File: src/rtl/digit_seq_pkg.sv
// Shared types and ROM contents for the digit sequencer.
package digit_seq_pkg;

  localparam int unsigned ROM_DEPTH = 32;

  typedef enum logic [1:0] {
    IDLE = 2'd0,
    SHOW = 2'd1,
    GAP  = 2'd2
  } state_t;

  // Fixed digit pattern: entry i = (7*i + 3) mod 16
  function automatic logic [3:0] rom_digit(input int unsigned idx);
    return 4'((7 * idx + 3) % 16);
  endfunction

endpackage

File: src/rtl/seq_step_edge.sv
// Rising-edge detector for the single-step request; history is a registered copy of step.
module seq_step_edge (
  input  logic clk,
  input  logic reset,
  input  logic step,
  output logic rise_c
);

  logic step_q;

  always_ff @(posedge clk) begin
    if (reset) step_q <= 1'b0;
    else       step_q <= step;
  end

  assign rise_c = step & ~step_q;

endmodule

File: src/rtl/digit_sequencer.sv
// Timed digit stream for the seg7hex decoder with run/pause/step control.
// Optional blank gap between digits enabled by DIGIT_SEQUENCER_GAP_EN.
module digit_sequencer
  import digit_seq_pkg::*;
#(
  parameter int unsigned DEPTH      = ROM_DEPTH,
  parameter int unsigned DWELL_W    = 8,
  parameter int unsigned GAP_CYCLES = 1
) (
  input  logic                     clk,
  input  logic                     reset,
  input  logic                     run,
  input  logic                     pause,
  input  logic                     step,
  input  logic [DWELL_W-1:0]       dwell,
  output logic [3:0]               hex,
  output logic                     blank,
  output logic [$clog2(DEPTH)-1:0] index,
  output logic                     wrap
);

  localparam int unsigned IDX_W = $clog2(DEPTH);
  localparam int unsigned GAP_W = $clog2(GAP_CYCLES + 1);
  localparam int unsigned CNT_W = (DWELL_W > GAP_W) ? DWELL_W : GAP_W;

  state_t             state_q, state_d;
  logic [CNT_W-1:0]   cnt_q, cnt_d;
  logic [3:0]         hex_q, hex_d;
  logic               blank_q, blank_d;
  logic [IDX_W-1:0]   index_q, index_d;
  logic               wrap_q, wrap_d;
  logic [IDX_W-1:0]   idx_nxt;
  logic               step_rise_c;
  logic               expire;
  logic               load_next;

  seq_step_edge u_step_edge (
    .clk    (clk),
    .reset  (reset),
    .step   (step),
    .rise_c (step_rise_c)
  );

  always_ff @(posedge clk) begin
    if (reset) begin
      state_q <= IDLE;
      cnt_q   <= '0;
      hex_q   <= 4'h0;
      blank_q <= 1'b1;
      index_q <= '0;
      wrap_q  <= 1'b0;
    end else begin
      state_q <= state_d;
      cnt_q   <= cnt_d;
      hex_q   <= hex_d;
      blank_q <= blank_d;
      index_q <= index_d;
      wrap_q  <= wrap_d;
    end
  end

  // Next-state: run=0 dominates, then pause/step, then counter expiry
  always_comb begin
    state_d   = state_q;
    cnt_d     = cnt_q;
    hex_d     = hex_q;
    blank_d   = blank_q;
    index_d   = index_q;
    wrap_d    = 1'b0;
    expire    = 1'b0;
    load_next = 1'b0;
    idx_nxt   = index_q + IDX_W'(1);

    if (!run) begin
      state_d = IDLE;
      blank_d = 1'b1;
      index_d = '0;
    end else begin
      if (state_q == SHOW || state_q == GAP) begin
        if (pause)                expire = step_rise_c;
        else if (cnt_q != '0)     cnt_d  = cnt_q - CNT_W'(1);
        else                      expire = 1'b1;
      end

      case (state_q)
        IDLE: begin
          state_d = SHOW;
          index_d = '0;
          hex_d   = rom_digit(0);
          blank_d = 1'b0;
          cnt_d   = CNT_W'(dwell);
        end
        SHOW: begin
          if (expire) begin
`ifdef DIGIT_SEQUENCER_GAP_EN
            state_d = GAP;
            blank_d = 1'b1;
            cnt_d   = CNT_W'(GAP_CYCLES - 1);
`else
            load_next = 1'b1;
`endif
          end
        end
        GAP: begin
          if (expire) load_next = 1'b1;
        end
        default: state_d = IDLE;
      endcase

      if (load_next) begin
        state_d = SHOW;
        index_d = idx_nxt;
        hex_d   = rom_digit(32'(idx_nxt));
        blank_d = 1'b0;
        cnt_d   = CNT_W'(dwell);
        wrap_d  = (index_q == IDX_W'(DEPTH - 1));
      end
    end
  end

  assign hex   = hex_q;
  assign blank = blank_q;
  assign index = index_q;
  assign wrap  = wrap_q;

endmodule

File: config.mk
export PLATFORM = asap7
export DESIGN_NAME = digit_sequencer
export DESIGN_NICKNAME = d
export VERILOG_FILES = /design/src/rtl/digit_seq_pkg.sv /design/src/rtl/seq_step_edge.sv /design/src/rtl/digit_sequencer.sv
export SDC_FILE = /design/constraint.sdc
export NUM_CORES = 1
export LEC_CHECK = 0
export BUFFER_PORTS_ARGS = -buffer_cell BUFx2_ASAP7_75t_R
export CAP_MARGIN = 20
export CORE_MARGIN = 1
export CORE_UTILIZATION = 55
export CORNER = BC
export DETAILED_ROUTE_END_ITERATION = 7
export PLACE_DENSITY = 0.89
export SLEW_MARGIN = 10
export SYNTH_ARGS = -nofsm -noshare
export SYNTH_HDL_FRONTEND = slang
export SYNTH_SLANG_ARGS = --single-unit
File: constraint.sdc
# times in ps, capacitances in fF
create_clock -name clk -period 230 [get_ports clk]
set_input_delay 23 -clock clk [delete_from_list [all_inputs] [get_ports clk]]
set_output_delay 23 -clock clk [all_outputs]
set_load 1 [all_outputs]
File: asap7_excerpts/config.mk
# From asap7/config.mk (excerpt)
# A value set with ?= is a default, which the design's own settings replace.
export DONT_USE_CELLS          = *x1p*_ASAP7* *xp*_ASAP7*
export DONT_USE_CELLS          += SDF* ICG*
export IO_PLACER_H             ?= M4
export IO_PLACER_V             ?= M5
export PLACE_DENSITY ?= 0.60
export MIN_ROUTING_LAYER       ?= M2
export MIN_CLK_ROUTING_LAYER   ?= M4
export MAX_ROUTING_LAYER       ?= M7
File: asap7_excerpts/tech.lef
# From asap7/lef/asap7_tech_1x_201209.lef (excerpt)
LAYER M1
  TYPE ROUTING ;
  DIRECTION VERTICAL ;
  PITCH 0.036 ;
  WIDTH 0.018 ;
END M1
LAYER M2
  TYPE ROUTING ;
  DIRECTION HORIZONTAL ;
  WIDTH 0.018 ;
  PITCH 0.045 0.036 ;
END M2
LAYER M3
  TYPE ROUTING ;
  DIRECTION VERTICAL ;
  PITCH 0.036 ;
  WIDTH 0.018 ;
END M3
LAYER M4
  TYPE ROUTING ;
  DIRECTION HORIZONTAL ;
  PITCH 0.048 ;
  WIDTH 0.024 ;
END M4
LAYER M5
  TYPE ROUTING ;
  DIRECTION VERTICAL ;
  PITCH 0.048 ;
  WIDTH 0.024 ;
END M5
LAYER M6
  TYPE ROUTING ;
  DIRECTION HORIZONTAL ;
  PITCH 0.064 ;
  WIDTH 0.032 ;
END M6
LAYER M7
  TYPE ROUTING ;
  DIRECTION VERTICAL ;
  PITCH 0.064 ;
  WIDTH 0.032 ;
  TYPE ROUTING ;
  DIRECTION VERTICAL ;
END M7
# From asap7/lef/asap7sc7p5t_28_R_1x_220121a.lef (excerpt)
SITE asap7sc7p5t
  CLASS CORE ;
  SIZE 0.054 BY 0.270 ;
END asap7sc7p5t
File: asap7_excerpts/setRC.tcl
# From asap7/setRC.tcl (excerpt)
# Resistance in kohm and capacitance in fF, per um of wire. Final timing uses extracted values instead.
set_layer_rc -layer M2 -resistance 4.62311E-02 -capacitance 1.84542E-01
set_layer_rc -layer M3 -resistance 3.63251E-02 -capacitance 1.53955E-01
set_layer_rc -layer M4 -resistance 2.03083E-02 -capacitance 1.89434E-01
set_layer_rc -layer M5 -resistance 1.93005E-02 -capacitance 1.71593E-01
set_layer_rc -layer M6 -resistance 1.18619E-02 -capacitance 1.76146E-01
set_layer_rc -layer M7 -resistance 1.25311E-02 -capacitance 1.47030E-01
set_wire_rc -signal -resistance 3.23151E-02 -capacitance 1.73323E-01
set_wire_rc -clock -resistance 5.13971E-02 -capacitance 1.44549E-01
File: asap7_excerpts/cells.lib
/* Parts of the Liberty data used for synthesis and timing (excerpt, values as in the source). It
   holds, for a selection of cell families, the type with the most total area after synthesis (run
   1). Some cells of the worst setup path after synthesis (run 1) are included. Some of that path's
   arcs have their delay table, in full. The other tables are samples, cut to their first index
   points. All files have the units and conditions of the first. Other cells, attributes and tables
   are omitted. */
/* asap7/lib/NLDM/asap7sc7p5t_OA_RVT_FF_nldm_211120.lib.gz */
library (asap7sc7p5t_OA_RVT_FF_nldm_211120) {
  delay_model : table_lookup;
  capacitive_load_unit (1,ff);
  leakage_power_unit : "1pW";
  time_unit : "1ps";
  voltage_unit : "1V";
  input_threshold_pct_fall : 50;
  input_threshold_pct_rise : 50;
  nom_temperature : 0;
  nom_voltage : 0.77;
  output_threshold_pct_fall : 50;
  output_threshold_pct_rise : 50;
  slew_lower_threshold_pct_fall : 10;
  slew_lower_threshold_pct_rise : 10;
  slew_upper_threshold_pct_fall : 90;
  slew_upper_threshold_pct_rise : 90;
  operating_conditions (PVT_0P77V_0C) {
    process : 1;
    temperature : 0;
    voltage : 0.77;
  }
  cell (OA21x2_ASAP7_75t_R) {
    area : 0.10206;
    leakage_power () {
      value : 118.393;
    }
    pin (Y) {
      direction : output;
      function : "(A1 * B) + (A2 * B)";
      max_capacitance : 92.16;
    }
    pin (A1) {
      direction : input;
      capacitance : 0.618357;
    }
    pin (A2) {
      direction : input;
      capacitance : 0.64849;
    }
    pin (B) {
      direction : input;
      capacitance : 0.636321;
    }
  }
}
/* asap7/lib/NLDM/asap7sc7p5t_SIMPLE_RVT_FF_nldm_211120.lib.gz */
library (asap7sc7p5t_SIMPLE_RVT_FF_nldm_250407) {
  lu_table_template (delay_template_7x7) {
    variable_1 : input_net_transition;
    variable_2 : total_output_net_capacitance;
  }
  cell (AND2x2_ASAP7_75t_R) {
    area : 0.08748;
    cell_leakage_power : 91.3895;
    leakage_power () {
      value : 91.3895;
    }
    pin (Y) {
      direction : output;
      function : "(A * B)";
      max_capacitance : 92.16;
    }
    pin (A) {
      direction : input;
      capacitance : 0.565527;
    }
    pin (B) {
      direction : input;
      capacitance : 0.577011;
    }
  }
  cell (AND3x1_ASAP7_75t_R) {
    area : 0.08748;
    pin (Y) {
      direction : output;
      function : "(A * B * C)";
      max_capacitance : 46.08;
      timing () {
        related_pin : "B";
        timing_sense : positive_unate;
        timing_type : combinational;
        cell_rise (delay_template_7x7) {
          index_1 ("5, 10, 20, 40, 80, 160, 320");
          index_2 ("0.72, 1.44, 2.88, 5.76, 11.52, 23.04, 46.08");
          values ( \
            "16.7725, 19.377, 23.8259, 31.8249, 47.072, 77.2787, 137.556", \
            "17.7186, 20.3156, 24.7689, 32.771, 48.0234, 78.2219, 138.515", \
            "19.5793, 22.1907, 26.653, 34.652, 49.9277, 80.1295, 140.418", \
            "22.2795, 24.9614, 29.5257, 37.6974, 53.023, 83.2383, 143.532", \
            "26.2325, 28.9676, 33.5729, 41.7565, 57.2065, 87.5833, 147.897", \
            "31.7725, 34.6854, 39.4779, 47.7063, 63.1082, 93.4879, 153.993", \
            "39.2848, 42.629, 47.7858, 56.3258, 71.9671, 102.407, 162.912" \
          );
        }
      }
    }
    pin (A) {
      direction : input;
      capacitance : 0.653322;
    }
    pin (B) {
      direction : input;
      capacitance : 0.612447;
    }
    pin (C) {
      direction : input;
      capacitance : 0.645417;
    }
  }
  cell (OR2x2_ASAP7_75t_R) {
    area : 0.08748;
    pin (Y) {
      direction : output;
      function : "(A) + (B)";
      max_capacitance : 92.16;
      timing () {
        related_pin : "A";
        timing_sense : positive_unate;
        timing_type : combinational;
        cell_rise (delay_template_7x7) {
          index_1 ("5, 10, 20, 40, 80, 160, 320");
          index_2 ("1.44, 2.88, 5.76, 11.52, 23.04, 46.08, 92.16");
          values ( \
            "14.2837, 16.639, 20.7911, 28.583, 43.8749, 74.3142, 135.1", \
            "15.8444, 18.1936, 22.3534, 30.1464, 45.4442, 75.8885, 136.702", \
            "18.7859, 21.135, 25.2838, 33.0865, 48.3815, 78.8298, 139.64", \
            "23.0483, 25.4439, 29.649, 37.4877, 52.8024, 83.2469, 144.054", \
            "28.7377, 31.2608, 35.5156, 43.3421, 58.6588, 89.1381, 149.949", \
            "36.1603, 38.9041, 43.3287, 51.2177, 66.4324, 96.8967, 157.765", \
            "45.8217, 48.9425, 53.7418, 61.7519, 76.9515, 107.409, 168.211" \
          );
        }
      }
    }
    pin (A) {
      direction : input;
      capacitance : 0.574119;
    }
    pin (B) {
      direction : input;
      capacitance : 0.572042;
    }
  }
}
/* asap7/lib/NLDM/asap7sc7p5t_SEQ_RVT_FF_nldm_220123.lib */
library (asap7sc7p5t_SEQ_RVT_FF_nldm_220123) {
  power_lut_template (passive_power_template_7x1) {
    variable_1 : input_transition_time;
  }
  cell (DFFHQNx1_ASAP7_75t_R) {
    area : 0.2916;
    leakage_power () {
      value : 150.698;
    }
    pin (QN) {
      direction : output;
      function : "IQN";
      max_capacitance : 46.08;
    }
    pin (CLK) {
      direction : input;
      capacitance : 0.52201;
      internal_power () {
        when : "(!D * !QN)";
        fall_power (passive_power_template_7x1) {
          index_1 ("5, 10, 20");
          values ( \
            "0.729938, 0.724046, 0.718802" \
          );
        }
      }
    }
    pin (D) {
      direction : input;
      capacitance : 0.62135;
    }
    ff (IQN,IQNN) {
      clocked_on : "CLK";
      next_state : "!D";
    }
  }
}
# [The excerpt's cells in the synthesized netlist (run 1)]
[synth_cells_by_type] lib_cell="DFFHQNx1" count=21 area_um2=6.124
[synth_cells_by_type] lib_cell="OA21x2" count=11 area_um2=1.123
[synth_cells_by_type] lib_cell="AND2x2" count=10 area_um2=0.875
[synth_cells_by_type] lib_cell="AND3x1" count=9 area_um2=0.787
[synth_cells_by_type] lib_cell="OR2x2" count=3 area_um2=0.262
[synth_cells_by_type] lib_cell="other types (24)" count=74 area_um2=7.859
[synth_cells_by_type] lib_cell="total" count=128 area_um2=17.029

# [Cell delays on the worst setup path before layout (run 1)]
# Ideal clock, no wire load.
[synth_path_start] kind="register to register" launch_clock_arrival_ps=0.0
[synth_arcs] lib_cell="DFFHQNx1" pins="CLK->QN" edges="rise->rise" input_transition_ps=0.0 load_fF=5.18 cell_delay_ps=48.3 out_arrival_ps=48.3
[synth_arcs] lib_cell="AND5x2" pins="B->Y" edges="rise->rise" input_transition_ps=38.8 load_fF=4.02 cell_delay_ps=36.1 out_arrival_ps=84.3
[synth_arcs] lib_cell="AND5x2" pins="E->Y" edges="rise->rise" input_transition_ps=20.2 load_fF=6.21 cell_delay_ps=38.7 out_arrival_ps=123.0
[synth_arcs] lib_cell="OR2x2" pins="A->Y" edges="rise->rise" input_transition_ps=26.2 load_fF=4.69 cell_delay_ps=25.1 out_arrival_ps=148.1
[synth_arcs] lib_cell="AND3x1" pins="B->Y" edges="rise->rise" input_transition_ps=17.4 load_fF=1.40 cell_delay_ps=21.6 out_arrival_ps=169.7
[synth_arcs] lib_cell="AO32x2" pins="A2->Y" edges="rise->rise" input_transition_ps=13.2 load_fF=0.62 cell_delay_ps=20.8 out_arrival_ps=190.5
[synth_capture] arrival_ps=190.5 required_ps=214.7 slack_ps=24.2

==> results of run 1 <==
cells in the final DEF, fill, tap and decap left out:
cell type and count:
OA211x2 3, OR2x2 3, OAI22x1 3, AO22x1 1, AND4x1 2, XOR2x2 1
OA31x2 1, AND5x2 2, OAI21x1 4, AO21x2 1, AND3x1 9, OA21x2 11
BUFx12 1, AOI21x1 1, XNOR2x2 5, AOI211x1 3, BUFx2 27, OA22x2 1
NOR2x2 1, NAND2x1 3, AND5x1 2, AND2x2 10, AOI221x1 2, INVx1 18
NOR2x1 5, OR3x1 3, DFFHQNx1 21, AO32x2 1, BUFx3 3, AO21x1 5
final timing paths:
path | start | cells after the start | slack, ps | endpoint
max | cnt_q[3] | 5 | 22 | hex[3]
min | reset | 2 | 4 | cnt_q[2]
min reg2reg | blank | 1 | 36 | blank
max reg2reg | cnt_q[3] | 5 | 22 | hex[3]
registers in the layout, indices dropped and copies added (netlist names):
register            cells
index                   5
state_q                 1
hex                     4
wrap                    1
blank                   1
u_step_edge.step_q      1
cnt_q                   8
power groups by stage:
stage	logic (mW)	clock network (mW)	registers, mW
2_1_floorplan	0.0487	0	0.158
3_3_place_gp	0.0594	0	0.157
3_5_place_dp	0.0606	0	0.157
4_1_cts	0.0613	0.0912	0.152
5_1_grt	0.0634	0.0958	0.153
6_report	0.0617	0.0912	0.152
per-layer routing:
| metal | track usage | vias up |
|---|---|---|
| M1 | - | 492 |
| M7 | 0 | - |
| M6 | 0 | 0 |
| M2 | 0.1343 | 631 |
| M3 | 0.1406 | 78 |
| M4 | 0.02210 | 19 |
| M5 | 0.02911 | 0 |
cells by family after synthesis:
kind of cell              share of synthesized area
xor gates and xnor gates                    0.05651
DFF                                          0.3596
and+or+nand+nor                              0.2380
buffers and inverters                       0.07620
AOI/OAI and AO/OA                            0.2697
critical path: cells and delay by family (launching register included):
kind             cells  cell delay [ps]
AND/OR/NAND/NOR      4              127
AO/OA/AOI/OAI        1               21
flip-flops           1               51
timing repair:
| action | in CTS | in global routing |
|---|---|---|
| endpoints found under the hold margin | 1 | 0 |
| setup buffers | 0 | 0 |
| hold buffers | 1 | 0 |
layout make-up:
| type | instances | share of cell area |
|---|---|---|
| tap | 40 | 0.05789 |
| inverter | 18 | 0.03907 |
| clock buffer | 4 | 0.02243 |
| multi-input combinational | 83 | 0.4768 |
| timing repair buffer | 27 | 0.09986 |
| sequential | 21 | 0.3039 |
==> flow_summary.ini, run 1 <==
[placed_design]
dp.cells = 188
place_area_um2 = 19.62
hpwl_um = 234.4
gp_congestion = 0.4837
preCtsSetupSlack_ps = 22.43
io_buffers = 23

[power]
p_leak_nw = 12.12
clockPowerShare = 0.299
powerDensity_nw_per_um2 = 15130
p_int_mw = 0.2215
p_switching_mw = 0.08345
switching_share = 0.2736
combPwrFrac = 0.202
total_power_mw = 0.3050
peakVddDrop_uv = 7544
p_seq_frac = 0.499

[synth]
syn_area_um2 = 17.03
ys_ff_latch = 21
yosys.area.top_type = DFFHQNx1
synth.area.top_cells = DFFHQNx1, OA21x2, AND2x2, XNOR2x2, AND3x1
synthTopCellsByCount = DFFHQNx1, INVx1, OA21x2
syn_nets = 141
yosys.cell_count.top_type = DFFHQNx1
yosys_warnings = 1
syn_avg_cell_area_um2 = 0.1330
synthDistinctLibCells = 29
seq_area_frac_synth = 0.3596
ys.flop_type = DFFHQNx1
async_reset_ff_frac = 0
synth_top_area_share = 0.3596
syn_inst = 128

[route]
vias_per_cell = 6.321
top_layer = M5
ant_nets = 0
drt_iter0_drc = 10
wire_per_inst_um = 1.601
dr.pass1.iters = 3
vias = 1220
wl_m3_um = 158
post-route-drc-count = 0
drt_wl_total_um = 309
wl_m2_um = 109
wl_m4_um = 28

[critical_path]
cp_slowest_cell = DFFHQNx1
cp.arrival_ps = 236
crit_path_frequent_cell = AND5x2
setup.worst_path.start_class = register
path_class = register to register
required_ps = 258
path_cells = AND5x2 > AND5x2 > OR2x2 > AND3x1 > AO32x2
cp_max_fo = 7
cp-end-kind = register
cpPeakStageDelay_ps = 51

[clocking]
clock_path_buffers = 2
clock_sinks = 21
cts.clk_slew.worst_paths_ps = 26
cts_root_buf = BUFx2
ctsResizeCount = 0
htreeDepth = 1
insertion_delay_ps = 36
cts_made_buffers = 3
cts_tree = built

[die]
die_area_um2 = 57.21
ios = 24
core_area_um2 = 29.74
start_util = 0.5725
die_w_um = 7.564
chipHeight_um = 7.564
placementRows = 20

[layout]
finalNetCount = 167
diodes = 0
fillers = 147
final_area_um2 = 20.15
syn_to_final_growth_pct = 18.33
seqCellArea_um2 = 6.124
drive_gt1_frac = 0.4641
multi_input_area_um2 = 9.608
layoutNonFillerInstCount = 193
final_util = 0.6775

[global_route]
grt_pass1_wl_um = 495
grt_use_total = 0.06696
grt_max_degree = 17
grt-ovfl-total = 0
grt_pass1_vias = 1183

[timing]
clock.fmax_mhz = 4815
rsz0062_at_grt = no
fin_crit_ps = 207.7
setup_slack_ps = 22.31
finalHoldViolCount = 0
whs_ps = 3.730
fin_skew_ps = 3.584
slew_headroom = 0.8212
setup_tns_ps = 0
slew_viol_final = 0
setup_violations = 0
worst_pin_slew_ps = 57.23
period_share = 0.9030

[flow_run]
maxCapViolations = 0

[status]
status = complete, no violations

[worst_hold_path]
min_path_type = input port to register
Note: power is estimated with default switching activity, not from simulation.
==> inputs of run 2 (changes only) <==
--- a/config.mk
+++ b/config.mk
@@ -8,10 +8,10 @@
 export BUFFER_PORTS_ARGS = -buffer_cell BUFx2_ASAP7_75t_R
 export CAP_MARGIN = 20
 export CORE_MARGIN = 1
-export CORE_UTILIZATION = 55
+export CORE_UTILIZATION = 45
 export CORNER = BC
 export DETAILED_ROUTE_END_ITERATION = 7
-export PLACE_DENSITY = 0.89
+export PLACE_DENSITY = 0.77
 export SLEW_MARGIN = 10
 export SYNTH_ARGS = -nofsm -noshare
 export SYNTH_HDL_FRONTEND = slang
==> run 2 against run 1 <==
Against the previous run: critical path type unchanged; sequential cell count unchanged; sequential share of layout area up 0.20 points; utilization down 13 points; register-to-register slack about the same; via count down 5.5%; combinational power down 2%; die area up 16%; highest routed layer unchanged; largest cell class unchanged; count of clock-buffer cells in the layout unchanged.
==> flow_summary.ini, run 2 (same netlist as run 1, synthesis figures left out) <==
[clocking]
cts_setup_buffers = 0
insertion_delay_ps = 34
htreeDepth = 1
hold_buffers = 0
cts_root_buf = BUFx2
cts_tree = built
cts_made_buffers = 3
cts.clk_slew.worst_paths_ps = 26
clock_sinks = 21
ctsResizeCount = 0
clock_path_buffers = 2

[layout]
diodes = 0
syn_to_final_growth_pct = 17.55
finalNetCount = 166
final_cell_mix = BUFx2, DFFHQNx1, INVx1
largest-register = cnt_q
layout_commonest_cell = BUFx2
largest_reg_flops = 8
multi_input_area_um2 = 9.608
drive_gt1_frac = 0.4605
seqCellArea_um2 = 6.124
fillers = 175

[timing]
fin_crit_ps = 207.1
setup_violations = 0
period_share = 0.9004
whs_ps = 3.906
rsz0062_at_grt = no
worst_pin_slew_ps = 59.47
fin_skew_ps = 2.710
slew_headroom = 0.8141
slew_viol_final = 0
setup_slack_ps = 22.91
setup_tns_ps = 0
clock.fmax_mhz = 4829
finalHoldViolCount = 0

[power]
combPwrFrac = 0.218
peakVddDrop_uv = 3651
switching_share = 0.2874
clockPowerShare = 0.233
p_seq_frac = 0.549
powerDensity_nw_per_um2 = 13820
p_int_mw = 0.1972
p_leak_nw = 11.87
total_power_mw = 0.2767
p_switching_mw = 0.07952

[route]
wire_per_inst_um = 1.464
vias_per_cell = 5.883
vias = 1153
post-route-drc-count = 0
dr.pass1.iters = 2
ant_nets = 0
drt_iter0_drc = 35
drt_wl_total_um = 287

[global_route]
grt_use_total = 0.05729
grt_max_degree = 17
grt-ovfl-total = 0
grt_pass1_wl_um = 495
grt_pass1_vias = 1167

[status]
status = complete, no violations

[critical_path]
cp_max_fo = 7
path_class = register to register
cp-end-kind = register
reg2reg_depth = 5
cp.arrival_ps = 234
required_ps = 257
setup.worst_path.start_class = register

[die]
start_util = 0.4698
chipHeight_um = 8.151
die_w_um = 8.151
core_area_um2 = 36.25
die_area_um2 = 66.44
placementRows = 22
ios = 24

[flow_run]
maxCapViolations = 0

[placed_design]
gp_congestion = 0.4765
preCtsSetupSlack_ps = 22.20
hpwl_um = 227.9
io_buffers = 23

[worst_hold_path]
min_path_cells = 2
min_path_type = input port to register
run 2: cell types whose count changed in the layout (fill, tap and decap cells not counted), sizes merged:
cell / change
BUF: -1
run 2: area by class of cell:
class                      instances  share of cell area
multi-input combinational         83              0.4800
sequential                        21              0.3059
timing repair buffer              26             0.09614
tap                               44             0.06409
clock buffer                       4             0.01457
inverter                          18             0.03933
run 2: power groups by stage:
stage	registers [mW]	logic (mW)	clock network (mW)
2_1_floorplan	0.158	0.0487	0
3_3_place_gp	0.157	0.0591	0
3_5_place_dp	0.157	0.0600	0
4_1_cts	0.152	0.0601	0.0659
5_1_grt	0.152	0.0631	0.0703
6_report	0.152	0.0602	0.0646
run 2: path summary, 6_finish.rpt:
kind / from / to / slack, ps
max reg2reg: cnt_q[3] / hex[3] / 23
min reg2reg: blank / blank / 36
max: cnt_q[3] / hex[3] / 23
min: reset / cnt_q[2] / 4
run 2: stage by stage:
step	std cells	utilization	instance area [um2]
2_1_floorplan	128	-	17.03
3_3_place_gp	191	0.5422	19.65
3_5_place_dp	191	0.5422	19.65
4_1_cts	195	0.5503	19.95
5_1_grt	196	0.5523	20.02
6_report	196	0.5523	20.02
run 2: per-layer routing:
metal	vias to the layer above	track usage	wire, um
M7	-	0	0
M6	0	0	0
M5	0	0.02729	14
M4	15	0.02167	28
M3	61	0.1113	129
M2	587	0.1206	114
M1	490	-	-
run 2: critical path, stage by stage, from the launching register on:
cell and delay [ps]:
DFFHQNx1 51, AND5x2 38, AND5x2 40, OR2x2 26, AND3x1 22, AO32x2 21
==> inputs of run 3 (changes only) <==
==> constraint.sdc (replaced) <==
# times in ps, capacitances in fF
create_clock -name clk -period 230 [get_ports clk]
set_input_delay 11.5 -clock clk [delete_from_list [all_inputs] [get_ports clk]]
set_output_delay 11.5 -clock clk [all_outputs]
set_load 1 [all_outputs]
==> run 3 against run 2 <==
Against the previous run: worst setup slack about the same; critical path type unchanged; cell count increased by 2.0%; largest cell class unchanged; final area up 1.5%; register-to-register slack about the same; wire length increased by 1.0%; die area did not move; largest power group unchanged; fmax hardly changed; utilization increased by 0.80 points; via count up 2.6%; sequential share of layout area shrank 0.44 points; count of clock-buffer cells in the layout stayed put; combinational power is 2% higher.
==> flow_summary.ini, run 3 (same netlist as run 1, synthesis figures left out) <==
[status]
status = complete, no violations

[layout]
diodes = 0
multi_input_area_um2 = 9.608
final_cell_mix = BUFx2, DFFHQNx1, INVx1
seqCellArea_um2 = 6.124
syn_to_final_growth_pct = 19.27
drive_gt1_frac = 0.4744
largest-register = cnt_q
finalNetCount = 170
layout_commonest_cell = BUFx2
final_util = 0.5603
largest_reg_flops = 8
fillers = 172
layoutNonFillerInstCount = 200

[power]
peakVddDrop_uv = 3666
p_leak_nw = 12.04
powerDensity_nw_per_um2 = 13710
total_power_mw = 0.2785

[critical_path]
required_ps = 257
setup.worst_path.start_class = register
reg2reg_from = cnt_q[3]
path_class = register to register
reg2reg_depth = 5
r2r_end = hex[3]
endpoint = hex[3]
r2r_slack_ps = 23
cp_max_fo = 7
cp.arrival_ps = 234
crit_start = cnt_q[3]
cp-end-kind = register

[worst_hold_path]
min_path_type = input port to register

[clocking]
cts.clk_slew.worst_paths_ps = 26
cts_made_buffers = 3
clock_sinks = 21
insertion_delay_ps = 34
ctsResizeCount = 0
cts_setup_buffers = 0
hold_buffers = 5
cts_root_buf = BUFx2
cts_tree = built
htreeDepth = 1
clock_path_buffers = 2

[timing]
fin_skew_ps = 2.643
setup_violations = 0
whs_ps = 1.152
clock.fmax_mhz = 4828
period_share = 0.9005
setup_tns_ps = 0
fin_crit_ps = 207.1
finalHoldViolCount = 0
slew_viol_final = 0
rsz0062_at_grt = no
slew_headroom = 0.8109
worst_pin_slew_ps = 60.50

[route]
wire_per_inst_um = 1.450
dr.pass1.iters = 2
post-route-drc-count = 0
drt_iter0_drc = 40
ant_nets = 0
vias_per_cell = 5.915
vias = 1183
drt_wl_total_um = 290

[global_route]
grt-ovfl-total = 0
grt_use_total = 0.05794
grt_pass1_wl_um = 503
grt_pass1_vias = 1180
grt_max_degree = 17

[placed_design]
hpwl_um = 227.9
io_buffers = 23
dp.cells = 191
gp_congestion = 0.4765

[die]
start_util = 0.4698
chipHeight_um = 8.151
core_area_um2 = 36.25
die_area_um2 = 66.44
placementRows = 22
ios = 24
die_w_um = 8.151

[flow_run]
maxCapViolations = 0
## run 3: layout make-up
| type | count | share of cell area |
|---|---|---|
| tap | 44 | 0.06317 |
| inverter | 18 | 0.03877 |
| sequential | 21 | 0.3015 |
| timing repair buffer | 30 | 0.1091 |
| multi-input combinational | 83 | 0.4731 |
| clock buffer | 4 | 0.01436 |
## run 3: worst min-delay path by stage
stage	start	to	cells after the start
after global routing	step	u_step_edge.step_q	3
after global placement	step	u_step_edge.step_q	2
after CTS	step	u_step_edge.step_q	3
after floorplan	step	u_step_edge.step_q	1
after detailed placement	step	u_step_edge.step_q	2
final	step	u_step_edge.step_q	3
## run 3: routing by layer
metal  GRT usage  routed length, um  up-vias
M1             -                  -      498
M2        0.1223                117      610
M3        0.1141                135       59
M4       0.01981                 22       16
M5       0.02729                 14        0
M6             0                  0        0
M7             0                  0        -
## run 3: critical path, stage by stage, from the launching register on
cell and delay, ps:
DFFHQNx1 51, AND5x2 38, AND5x2 40, OR2x2 26, AND3x1 22, AO32x2 21
## run 3: where the power goes
| part | total [mW] | leakage (nW) | internal [mW] | switching, mW |
|---|---|---|---|---|
| Clock | 0.0649 | 0.174 | 0.0233 | 0.0416 |
| Sequential | 0.152 | 3.39 | 0.145 | 0.00678 |
| Combinational | 0.0617 | 8.48 | 0.0299 | 0.0319 |
## run 3: stage by stage
stage,cell area (um2),setup slack [ps]
6_report,20.31,22.89
5_1_grt,20.31,17.69
4_1_cts,20.31,23.16
3_5_place_dp,19.65,22.20
3_3_place_gp,19.65,24.72
2_1_floorplan,17.03,24.15
